--- src/rtl/msdap_ctrl.sv ---
// msdap_ctrl: sequencing controller for the MSDAP front end.
// Zeroes the data buffer, loads Rj and coefficient words, then writes incoming
// samples into a circular data buffer and fires the filter once per word.
// Optional feature: define MSDAP_SLEEP_EN to enable the SLEEPING state, which
// is entered on a long run of silence and left on the first nonzero word.
module msdap_ctrl #(
  parameter int RJ_N   = 16,
  parameter int COEF_N = 512,
  parameter int DATA_N = 256
) (
  input  logic                      SCLK,
  input  logic                      rst_n,
  input  logic                      frame_pulse,
  input  logic                      sample_is_zero,
  input  logic                      clear_req,
  input  logic                      all_zeros,
  output logic [2:0]                state,
  output logic                      rj_we,
  output logic                      coef_we,
  output logic                      data_we,
  output logic [$clog2(RJ_N)-1:0]   rj_addr,
  output logic [$clog2(COEF_N)-1:0] coef_addr,
  output logic [$clog2(DATA_N)-1:0] data_addr,
  output logic                      data_zero,
  output logic                      in_ready,
  output logic                      det_clear,
  output logic                      compute_start
);

  localparam int RJ_W = $clog2(RJ_N);
  localparam int CF_W = $clog2(COEF_N);
  localparam int DT_W = $clog2(DATA_N);
  localparam logic [RJ_W-1:0] RJ_LAST   = RJ_W'(RJ_N - 1);
  localparam logic [CF_W-1:0] COEF_LAST = CF_W'(COEF_N - 1);
  localparam logic [DT_W-1:0] DATA_LAST = DT_W'(DATA_N - 1);

  typedef enum logic [2:0] {
    S_INIT       = 3'd0,
    S_READ_RJ    = 3'd1,
    S_READ_COEF  = 3'd2,
    S_WAIT_INPUT = 3'd3,
    S_WORKING    = 3'd4,
    S_CLEARING   = 3'd5,
    S_SLEEPING   = 3'd6
  } state_e;

  state_e          state_q;
  logic [RJ_W-1:0] rj_addr_q;
  logic [CF_W-1:0] coef_addr_q;
  logic [DT_W-1:0] data_addr_q;
  logic            rj_we_q, coef_we_q, data_we_q, data_zero_q;
  logic            in_ready_q, det_clear_q, compute_start_q, cs_pend_q;

  // Address after the write currently on the bus (wraps at the memory depth).
  logic [RJ_W-1:0] rj_nxt, rj_idx;
  logic [CF_W-1:0] coef_nxt, coef_idx;
  logic [DT_W-1:0] data_nxt;
  logic            accept_clr;

  assign rj_nxt   = (rj_addr_q == RJ_LAST) ? '0 : rj_addr_q + 1'b1;
  assign coef_nxt = (coef_addr_q == COEF_LAST) ? '0 : coef_addr_q + 1'b1;
  assign data_nxt = (data_addr_q == DATA_LAST) ? '0 : data_addr_q + 1'b1;
  // Slot the word accepted this cycle lands in; covers back-to-back pulses
  // where the previous write's increment has not landed yet.
  assign rj_idx   = rj_we_q ? rj_nxt : rj_addr_q;
  assign coef_idx = coef_we_q ? coef_nxt : coef_addr_q;

  // Clear is honoured only once the block is running on live samples.
  assign accept_clr = clear_req && (state_q == S_WAIT_INPUT || state_q == S_WORKING ||
                                    state_q == S_SLEEPING);

`ifndef MSDAP_SLEEP_EN
  logic unused_ok;
  assign unused_ok = &{1'b0, all_zeros, sample_is_zero};
`endif

  // Controller FSM; every output is a register updated here.
  always_ff @(posedge SCLK or negedge rst_n) begin
    if (!rst_n) begin
      state_q         <= S_INIT;
      rj_addr_q       <= '0;
      coef_addr_q     <= '0;
      data_addr_q     <= '0;
      rj_we_q         <= 1'b0;
      coef_we_q       <= 1'b0;
      data_we_q       <= 1'b0;
      data_zero_q     <= 1'b0;
      in_ready_q      <= 1'b0;
      det_clear_q     <= 1'b0;
      compute_start_q <= 1'b0;
      cs_pend_q       <= 1'b0;
    end else begin
      rj_we_q         <= 1'b0;
      coef_we_q       <= 1'b0;
      data_we_q       <= 1'b0;
      det_clear_q     <= 1'b0;
      cs_pend_q       <= 1'b0;
      compute_start_q <= cs_pend_q;
      if (rj_we_q)   rj_addr_q   <= rj_nxt;
      if (coef_we_q) coef_addr_q <= coef_nxt;
      if (data_we_q) data_addr_q <= data_nxt;

      if (accept_clr) begin
        // The word arriving with the clear is dropped; sweep restarts at 0.
        state_q     <= S_CLEARING;
        det_clear_q <= 1'b1;
        in_ready_q  <= 1'b0;
        data_addr_q <= '0;
      end else begin
        case (state_q)
          S_INIT, S_CLEARING: begin
            data_we_q   <= 1'b1;
            data_zero_q <= 1'b1;
            if (data_we_q && data_addr_q == DATA_LAST) begin
              data_we_q   <= 1'b0;
              data_zero_q <= 1'b0;
              data_addr_q <= '0;
              in_ready_q  <= 1'b1;
              state_q     <= (state_q == S_INIT) ? S_READ_RJ : S_WAIT_INPUT;
            end
          end
          S_READ_RJ: if (frame_pulse) begin
            rj_we_q <= 1'b1;
            if (rj_idx == RJ_LAST) state_q <= S_READ_COEF;
          end
          S_READ_COEF: if (frame_pulse) begin
            coef_we_q <= 1'b1;
            if (coef_idx == COEF_LAST) state_q <= S_WAIT_INPUT;
          end
          S_WAIT_INPUT, S_WORKING: begin
            if (frame_pulse) begin
              data_we_q <= 1'b1;
              cs_pend_q <= 1'b1;
              state_q   <= S_WORKING;
            end
`ifdef MSDAP_SLEEP_EN
            if (state_q == S_WORKING && all_zeros) state_q <= S_SLEEPING;
`endif
          end
`ifdef MSDAP_SLEEP_EN
          // Keep filling the buffer while asleep; a nonzero word wakes the filter.
          S_SLEEPING: if (frame_pulse) begin
            data_we_q <= 1'b1;
            if (!sample_is_zero) begin
              state_q     <= S_WORKING;
              cs_pend_q   <= 1'b1;
              det_clear_q <= 1'b1;
            end
          end
`endif
          default: ;
        endcase
      end
    end
  end

  assign state         = state_q;
  assign rj_we         = rj_we_q;
  assign coef_we       = coef_we_q;
  assign data_we       = data_we_q;
  assign rj_addr       = rj_addr_q;
  assign coef_addr     = coef_addr_q;
  assign data_addr     = data_addr_q;
  assign data_zero     = data_zero_q;
  assign in_ready      = in_ready_q;
  assign det_clear     = det_clear_q;
  assign compute_start = compute_start_q;

endmodule

--- config.mk ---
export PLATFORM = ihp-sg13g2
export DESIGN_NAME = msdap_ctrl
export DESIGN_NICKNAME = d
export VERILOG_FILES = /design/src/rtl/msdap_ctrl.sv
export SDC_FILE = /design/constraint.sdc
export NUM_CORES = 1
export LEC_CHECK = 0
export BUFFER_PORTS_ARGS = -buffer_cell sg13g2_buf_4
export CAP_MARGIN = 15
export CORE_AREA = 18 18 86 106
export CTS_CLUSTER_DIAMETER = 80
export DETAILED_ROUTE_END_ITERATION = 7
export DIE_AREA = 0 0 104 124
export GPL_TIMING_DRIVEN = 1
export PLACE_DENSITY = 0.75
export SYNTH_ARGS = -nofsm -noshare
export SYNTH_HDL_FRONTEND = slang
export SYNTH_SLANG_ARGS = --single-unit
--- constraint.sdc ---
create_clock -name SCLK -period 1.1 [get_ports SCLK]
set_input_delay 0.11 -clock SCLK [delete_from_list [all_inputs] [get_ports SCLK]]
set_output_delay 0.11 -clock SCLK [all_outputs]
set_load 0.01 [all_outputs]
==> reports/results.tsv, run 1 <==
metric	value	unit
Hold EP	cs_pend_q	
max-fanout violation count	0	
Mapped Nets	144	
die height	124	um
xor/xnor share of the synthesized area	11.3	%
# fillers	310	
Nets	226	
final wirelength	4.86	mm
Req. time, crit path	1.20	ns
status	finished with violations	
setup ws final	-0.0160	ns
number of endpoints failing setup at the final stage	2	
Crit path arrival time	1.22	ns
worst-margin pin slew	0.224	ns
GRT Resource Usage Total	5.57	%
Period minus WS final	1.12	ns
Compound-Gate Fraction of Synth Area	3.64	%
yosys warns	1	
area grow syn2layout	32.2	%
# clock sinks	32	
Setup crit end kind	flop	
Crit Path Class	reg -> reg	
initial antenna violation count	0	
CP startpoint kind	flop	
Yosys top cell area share	58.3	%
core footprint	5880	um2
unrepaired setup endpoints after global routing	yes	
Starting Density	45.7	%
post-synthesis simple-gate area fraction	21.8	%
Port Buf Inserts	34	
Final Util	60.4	%
FF-to-FF Start	rj_we	
syn avg cell area	19.5	um2
Crit path largest cell delay	0.19	ns
Post-DP Area	3300	um2
GR Overflow Total	0	
leakage power	168	nW
PwrDens	1030	nW/um2
Max clock buf depth	2	
layout cell share with drive strength beyond 1	23.4	%
R2R Setup Slk	-0.02	ns
TritonCTS clock tree	built	
Rel. slew slack	91.1	%
Pre-antenna DRT Iters	4	
area of the multi-input gates	1030	um2
fmax	896	MHz
row cnt	23	
worst setup path startpoint	rj_we	
post-synth top area cell	dfrbpq_1	
DIE AREA	12900	um2
setup TNS	-0.0161	ns
Final Cycle Share	101	%
synthesized area	2690	um2
max-cap violation count	0	
vias in the first global route	1229	
clock root buffer	buf_4	
WL/cell	22.3	um
FF-to-FF End	rj_addr[0]	
Synth Flop Type	dfrbpq_1	
first-pass GRT wire length	7.69	mm
tap cells	0	
Initial DRC Count	60	
Final Cell Area	3560	um2
Buffers & Inverters on Critical Path	10	
min-delay worst type	in -> reg	
Max VDD drop	7.28	mV
Cells after Synth	138	
Worst path slowest cell	dfrbpq_2	
post-synth cell types	26	
largest net degree at the start of global routing	9	
clock skew	0.00399	ns
hold_sp	frame_pulse	
routability cong.	0.454	
family with the most delay on the worst path	buffers and inverters	
die span in x	104	um
ANT nets after route	0	
H-tree depth	3	
most frequent CP cell	buf_1	
I/O pin count	37	
# diodes	0	
multiplexer share of the synthesized area	1.42	%
Final Max Slew Viols	0	
main area contributors after synthesis	dfrbpq_1, xnor2_1, xor2_1, nand3_1, nand2_1	
DRC viols	0	
via count	1236	
Final Hold Fails	0	
failing checks	negative setup slack	
vias per inst	5.67	
cts bufs inserted	9	
Skew-Pair Late Insertion Delay	0.21	ns
Synth Register Bits	32	
Crit Path Max Fanout	2	
sequential-to-total area share from yosys stat	58.3	%
r2r worst-path depth	11	
HPWL after detailed placement	3.70	mm
largest family of logic cells by synthesized area	simple AND/OR/NAND/NOR gates	
Power Total	3.67	mW
WHS Path Cells	2	
sequential cell area	1570	um2
Clock transition at path regs	0.04	ns
cells along the critical path	xor2_1, buf_1, buf_1, buf_1, buf_1, buf_1, buf_1, buf_1, buf_1, buf_1, buf_1	
[synth_stat cells, drive strengths merged (2+ instances only)]
master	number
dfrbpq	32
nand2	13
nor2	12
xnor2	12
nand3	11
nand2b	9
xor2	9
inv	6
nand4	6
and3	4
a21oi	3
buf	3
nor3	3
o21ai	3
and2	2
and4	2
mux2	2
[logic make-up after synthesis]
kind of cell,Yosys count
flip-flops,32
buffers and inverters,9
AO/OA/AOI/OAI,9
XOR/XNOR,21
AND/OR/NAND/NOR,65
multiplexers,2
[area by class of cell]
cell class	instances	area share (%)
multi-input combinational	97	29.0
inverter	6	0.918
clock buffer	9	3.67
sequential	32	44.2
timing repair buffer	74	22.1
[through the flow]
stage	worst slack [ns]	cells	hold slack (ns)
6_report	-0.0160	218	0.0888
4_1_cts	0.0331	204	0.0803
3_3_place_gp	0.0130	193	0.185
2_1_floorplan	0.0394	138	0.184
3_5_place_dp	-0.0758	193	0.188
5_1_grt	-0.126	218	0.0669
[routing by layer]
layer   global-route usage [%]  routed length (um)  vias up
Metal1                       -                   -      655
Metal2                    15.1                2810      561
Metal3                    8.05                1950       20
Metal4                       0                  97        0
Metal5                       0                   0        -
[registers in the layout, summed over array words and instances, names as in the netlist]
name	count
coef_addr	9
data_addr	8
rj_addr	4
state	3
coef_we	1
compute_start	1
cs_pend_q	1
data_we	1
data_zero	1
det_clear	1
in_ready	1
rj_we	1
[worst max-delay path by stage]
stage | endpoint | slack, ns | cells after the start
floorplan | state[2] | 0.04 | 5
global placement | state[2] | 0.01 | 5
detailed placement | state[1] | -0.08 | 5
CTS | state[2] | 0.03 | 7
global route | state[1] | -0.13 | 6
finish | rj_addr[0] | -0.02 | 11
[report_power, final]
group          internal [mW]  switching (mW)
clock network          0.298           0.245
logic                  0.579           0.506
registers               1.91           0.129
total                   2.79           0.880
[layout by cell type (no fill, tap or decap), types with 2 or more instances in the layout]
cell / Yosys / routed
a21oi_1: 2 / 2
and2_1: 2 / 2
and3_1: 4 / 4
and4_1: 2 / 2
buf_1: 0 / 38
buf_2: 0 / 2
buf_4: 1 / 43
dfrbpq_1: 32 / 29
dfrbpq_2: 0 / 3
inv_1: 6 / 6
nand2_1: 13 / 13
nand2b_1: 9 / 9
nand3_1: 11 / 11
nand4_1: 6 / 6
nor2_1: 12 / 11
nor3_1: 3 / 3
o21ai_1: 3 / 3
xnor2_1: 12 / 12
xor2_1: 9 / 9
[repair_timing]
item | in CTS | in global routing
setup buffers | 2 | 15
hold buffers | 0 | 0
endpoints found under the setup margin | 2 | 7
gates resized for setup | 0 | 4
pin swaps | 2 | 8
Note: power is estimated with default switching activity, not from simulation.
==> run 2: changes to the inputs <==
--- a/config.mk
+++ b/config.mk
@@ -7,12 +7,12 @@
 export LEC_CHECK = 0
 export BUFFER_PORTS_ARGS = -buffer_cell sg13g2_buf_4
 export CAP_MARGIN = 15
-export CORE_AREA = 18 18 86 106
+export CORE_AREA = 18 18 88 91
 export CTS_CLUSTER_DIAMETER = 80
 export DETAILED_ROUTE_END_ITERATION = 7
-export DIE_AREA = 0 0 104 124
+export DIE_AREA = 0 0 106 109
 export GPL_TIMING_DRIVEN = 1
-export PLACE_DENSITY = 0.75
+export PLACE_DENSITY = 0.84
 export SYNTH_ARGS = -nofsm -noshare
 export SYNTH_HDL_FRONTEND = slang
 export SYNTH_SLANG_ARGS = --single-unit
==> constraint.sdc (replaced) <==
create_clock -name SCLK -period 1.3 [get_ports SCLK]
set_input_delay 0.13 -clock SCLK [delete_from_list [all_inputs] [get_ports SCLK]]
set_output_delay 0.13 -clock SCLK [all_outputs]
set_load 0.01 [all_outputs]
==> run 2 against run 1 <==
Net effect:
- the run now ends clean
- sequential share of layout area increased by 2.8 points
- non-clock buffer count decreased by 29
- critical path depth decreased by 5
- largest power group unchanged
- global-route usage up 0.47 points
- final cell count fell by 13%
- highest routed layer unchanged
- clock-buffer cell count is the same
- die area down 10%
- via count is 8.8% lower
==> reports/results.tsv, run 2 (synthesized netlist as in run 1, its figures left out) <==
metric	value	unit	change
Period minus WS final	1.18	ns	+0.0614 ns
Crit path arrival time	1.26	ns	+0.04 ns
HPWL after detailed placement	3.55	mm	-4.0%
cts bufs inserted	9		unchanged
Final Hold Fails	0		unchanged
Rel. slew slack	90.7	%	-0.39 points
Post-CTS Repair Setup Buffers	0		-2
Crit Path Max Fanout	5		+3
initial antenna violation count	0		unchanged
vias per inst	5.96		+5.2%
CP startpoint kind	flop		
layout cell share with drive strength beyond 1	24.3	%	+0.94 points
worst-margin pin slew	0.234	ns	+0.00986 ns
Pre-antenna DRT Iters	4		unchanged
fmax	849	MHz	-5.2%
CTS resizes	0		unchanged
Max clock buf depth	2		unchanged
Final Non-Filler Cells	189		-13%
unrepaired setup endpoints after global routing	no		
min-delay worst type	in -> reg		
Final Max Slew Viols	0		unchanged
vias in the first global route	1141		-7.2%
Req. time, crit path	1.39	ns	+0.19 ns
clock skew	0.00483	ns	+0.000834 ns
most common cell after layout, fill and taps aside	buf_4		
clock root buffer	buf_4		
via count	1127		-8.8%
Starting Density	53.8	%	+8.1 points
commonest cells after routing, fill and taps aside	buf_4, dfrbpq_1, nand2_1		
TritonCTS clock tree	built		
die span in x	106	um	+1.9%
PwrDens	887	nW/um2	-14%
routability cong.	0.458		+0.88%
final wirelength	4.61	mm	-5.1%
DIE AREA	11600	um2	-10%
number of hold-repair buffers added at the cts stage	0		unchanged
Crit Path Class	reg -> reg		
# clock sinks	32		unchanged
first-pass GRT wire length	7.53	mm	-2.1%
placed cells	179		-7.3%
WL/cell	24.4	um	+9.5%
die height	109	um	-12%
max FFs per register	9		unchanged
Nets	197		-13%
core footprint	5000	um2	-15%
area grow syn2layout	23.9	%	
DRC viols	0		unchanged
GR Overflow Total	0		unchanged
# diodes	0		unchanged
leakage power	127	nW	-24%
Skew-Pair Late Insertion Delay	0.22	ns	about the same
I/O pin count	37		unchanged
Max VDD drop	6.25	mV	-14%
H-tree depth	3		unchanged
max-cap violation count	0		unchanged
row cnt	19		-17%
Setup crit end kind	flop		
Final Cycle Share	90.6	%	-11 points
Initial DRC Count	120		+100%
max-fanout violation count	0		unchanged
setup TNS	0	ns	+0.0161 ns
largest net degree at the start of global routing	9		unchanged
status	complete, no violations		
ANT nets after route	0		unchanged
tap cells	0		unchanged
GRT Resource Usage Total	6.04	%	+0.47 points
number of endpoints failing setup at the final stage	0		-2
Clock transition at path regs	0.04	ns	about the same
Port Buf Inserts	34		unchanged
run 2: changes by cell type in the layout (fill, tap and decap cells not counted), sizes merged:
cell,previous run,this run
buf,83,54
run 2: power by group:
group | internal, mW | switching [mW]
clock | 0.252 | 0.217
sequential | 1.61 | 0.149
combinational | 0.394 | 0.337
run 2: path summary, 6_finish.rpt:
path | start | endpoint | slack (ns) | cells after the start
worst max-delay path | rj_addr[0] | state[1] | 0.12 | 6
worst min-delay path | frame_pulse | cs_pend_q | 0.10 | 2
worst max register to register | rj_addr[0] | state[1] | 0.12 | 6
worst min register to register | cs_pend_q | compute_start | 0.20 | 0
max in group asynchronous | rst_n | data_addr[4] | 0.90 | 2
min in group asynchronous | rst_n | coef_addr[2] | 0.11 | 1
run 2: routing by layer:
metal   vias to the layer above  wire length, um  track usage [%]  share of wire (%)
Metal5                        -                0                0                  0
Metal4                        0               58                0                1.3
Metal2                      511             2670             16.7                 58
Metal1                      600                -                -                  -
Metal3                       16             1880             8.36                 41
run 2: worst max-delay path, cell delays in order, from the launching register on:
cell      delay [ns]
dfrbpq_1        0.24
xor2_1          0.14
nand4_1         0.16
a221oi_1        0.19
buf_2           0.13
nand2b_1        0.08
nand4_1         0.11
run 2: layout make-up:
cell class                      count  area (um2)
Clock buffer                        9         131
Sequential cell                    32        1570
Multi-Input combinational cell     97        1030
Timing Repair Buffer               45         575
Fill cell                         245        1660
Inverter                            6        32.7
run 2: stage by stage:
stage / power (mW) / util [%] / area (um2) / worst slack (ns) / hold WS (ns)
floorplan: 2.18 / - / 2690 / 0.239 / 0.184
global placement: 2.46 / 63.9 / 3200 / 0.144 / 0.186
detailed placement: 2.49 / 63.9 / 3200 / 0.0998 / 0.188
CTS: 2.96 / 66.5 / 3330 / 0.0873 / 0.0976
global route: 3.10 / 66.7 / 3330 / 0.0472 / 0.0891
finish: 2.96 / 66.7 / 3330 / 0.123 / 0.104
==> run 3: changes to the inputs <==
--- a/config.mk
+++ b/config.mk
@@ -7,12 +7,13 @@
 export LEC_CHECK = 0
 export BUFFER_PORTS_ARGS = -buffer_cell sg13g2_buf_4
 export CAP_MARGIN = 15
-export CORE_AREA = 18 18 88 91
+export CORE_AREA = 18 18 86 106
 export CTS_CLUSTER_DIAMETER = 80
 export DETAILED_ROUTE_END_ITERATION = 7
-export DIE_AREA = 0 0 106 109
+export DIE_AREA = 0 0 104 124
 export GPL_TIMING_DRIVEN = 1
-export PLACE_DENSITY = 0.84
+export PLACE_DENSITY = 0.75
+export SETUP_SLACK_MARGIN = 0.5
 export SYNTH_ARGS = -nofsm -noshare
 export SYNTH_HDL_FRONTEND = slang
 export SYNTH_SLANG_ARGS = --single-unit
==> constraint.sdc (replaced) <==
create_clock -name SCLK -period 1 [get_ports SCLK]
set_input_delay 0.1 -clock SCLK [delete_from_list [all_inputs] [get_ports SCLK]]
set_output_delay 0.1 -clock SCLK [all_outputs]
set_load 0.01 [all_outputs]
==> run 3 against run 2 <==
Net effect:
- the flow now finishes with violations (negative setup slack)
- worst hold slack worse by 0.025 ns
- critical path depth unchanged
- clock skew is 0.0021 ns higher
- sequential power grew 30%
- flip-flop and latch count did not move
- global-route usage grew 1.1 points
- final cell count grew 39%
- die area up 12%
- critical endpoint is now state[2]
==> reports/results.tsv, run 3 (synthesized netlist as in run 1, its figures left out) <==
metric	value	unit	change
status	finished with violations		
failing checks	negative setup slack		
Setup crit end kind	flop		
area of the multi-input gates	1110	um2	+8.3%
GRT Resource Usage Total	7.18	%	+1.1 points
Pre-antenna DRT Iters	4		unchanged
internal power	4.10	mW	+82%
Logic pwr share	44.4	%	+20 points
Buffers & Inverters on Critical Path	1		unchanged
r2r worst-path depth	6		unchanged
area grow syn2layout	79.4	%	
Net Switching	1.34	mW	+90%
number of hold-repair buffers added at the cts stage	0		unchanged
die height	124	um	+14%
core footprint	5880	um2	+18%
Final Util	82.0	%	+15 points
largest net degree at the start of global routing	9		unchanged
Max clock buf depth	2		unchanged
Port Buf Inserts	34		unchanged
vias in the first global route	1437		+26%
# fillers	171		-30%
ANT nets after route	0		unchanged
clock root buffer	buf_4		
first-pass GRT wire length	9.77	mm	+30%
Post-DP Area	3410	um2	+6.7%
GR Overflow Total	0		unchanged
min-delay worst type	in -> reg		
Nets	265		+35%
Rel. slew slack	91.1	%	+0.39 points
Final Cell Area	4830	um2	+45%
die span in x	104	um	-1.9%
R2R Setup Slk	-0.07	ns	-0.19 ns
Hold EP	coef_we		
Crit Path Max Fanout	4		-1
Clock transition at path regs	0.04	ns	about the same
fmax	937	MHz	+10%
Skew-Pair Late Insertion Delay	0.22	ns	about the same
# diodes	0		unchanged
max FFs per register	9		unchanged
Starting Density	45.7	%	-8.1 points
clock skew	0.00694	ns	+0.00211 ns
WL/cell	27.2	um	+12%
number of endpoints failing setup at the final stage	4		+4
max-fanout violation count	0		unchanged
via count	1514		+34%
leakage power	137	nW	+7.7%
Period minus WS final	1.07	ns	-0.110 ns
clock share of power	13.4	%	-2.5 points
Crit Path Class	reg -> reg		
Power Total	5.43	mW	+84%
vias per inst	5.76		-3.5%
commonest cells after routing, fill and taps aside	buf_8, buf_1, dfrbpq_2		
WHS Path Cells	3		+1
HPWL after detailed placement	3.90	mm	+9.8%
cells along the critical path	xor2_1, nand4_1, a221oi_1, buf_2, a21o_1, nand3_1		
hold_sp	frame_pulse		
Req. time, crit path	1.10	ns	-0.29 ns
Max VDD drop	11.1	mV	+78%
cts bufs inserted	9		unchanged
placed cells	200		+12%
PwrDens	1130	nW/um2	+27%
DIE AREA	12900	um2	+12%
FF-to-FF End	state[2]		
most common cell after layout, fill and taps aside	buf_8		
Crit path largest cell delay	0.19	ns	-0.05 ns
Worst path slowest cell	dfrbpq_2		
TritonCTS clock tree	built		
setup ws final	-0.0669	ns	-0.190 ns
family with the most delay on the worst path	compound AO/OA/AOI/OAI gates		
initial antenna violation count	0		unchanged
sequential cell area	1610	um2	+3.0%
DRC viols	0		unchanged
# clock sinks	32		unchanged
hold slack	0.0788	ns	-0.0253 ns
Final Hold Fails	0		unchanged
H-tree depth	3		unchanged
Final Cycle Share	107	%	+16 points
Final Max Slew Viols	0		unchanged
CP startpoint kind	flop		
FF-to-FF Start	rj_addr[0]		
row cnt	23		+4
sequential share of power	42.2	%	-17 points
Final Non-Filler Cells	263		+39%
Place WS	-0.0581	ns	-0.158 ns
tap cells	0		unchanged
Initial DRC Count	153		+28%
routability cong.	0.453		-1.1%
unrepaired setup endpoints after global routing	yes		
Crit path arrival time	1.16	ns	-0.10 ns
switching part of the total	24.6	%	+0.85 points
final wirelength	7.16	mm	+55%
worst-margin pin slew	0.224	ns	-0.00967 ns
I/O pin count	37		unchanged
max-cap violation count	0		unchanged
layout cell share with drive strength beyond 1	51.7	%	+27 points
setup TNS	-0.164	ns	-0.164 ns
-- run 3: cell count changes in the layout (fill, tap and decap cells not counted), sizes merged --
| cell | delta |
|---|---|
| buf | +74 |
-- run 3: worst max-delay path by stage --
stage                    start       end  slack [ns]  cells past startpoint
CTS                 rj_addr[0]  state[1]       -0.01                      6
global route        rj_addr[0]  state[1]       -0.14                      6
floorplan                rj_we  state[2]       0.004                      5
global placement    rj_addr[0]  state[2]       -0.03                      5
finish              rj_addr[0]  state[2]       -0.07                      6
detailed placement  rj_addr[0]  state[2]       -0.06                      5
-- run 3: tightest hold or removal path, stage by stage --
cell and delay, ns:
buf_4 0.07, nand2_2 0.05, nor3_2 0.04
-- run 3: power by group through the flow --
stage / clock network (mW) / registers (mW) / logic, mW
after global routing: 0.792 / 2.32 / 2.53
final: 0.726 / 2.29 / 2.41
after floorplan: 0 / 2.35 / 0.559
after global placement: 0 / 2.26 / 1.09
after detailed placement: 0 / 2.28 / 1.12
after CTS: 0.716 / 2.29 / 2.02
-- run 3: metal layers --
layer,routed length [um],vias to the layer above,global-route usage [%]
Metal1,-,740,-
Metal2,4300,703,20.7
Metal3,2360,71,8.73
Metal4,494,0,0.971
Metal5,0,-,0
-- run 3: area by class of cell --
cell class              instances  area share [%]
repair buffers                113            38.8
flip-flops and latches         32            33.5
multi-input cells              97            23.1
clock buffers                  15            3.61
inverters                       6            1.05
-- run 3: repair_timing --
action | in CTS | in global routing
pin swaps | 16 | 15
setup endpoints to repair | 59 | 61
setup buffers | 29 | 19
gates resized for setup | 95 | 30
hold endpoints to repair | 0 | 0
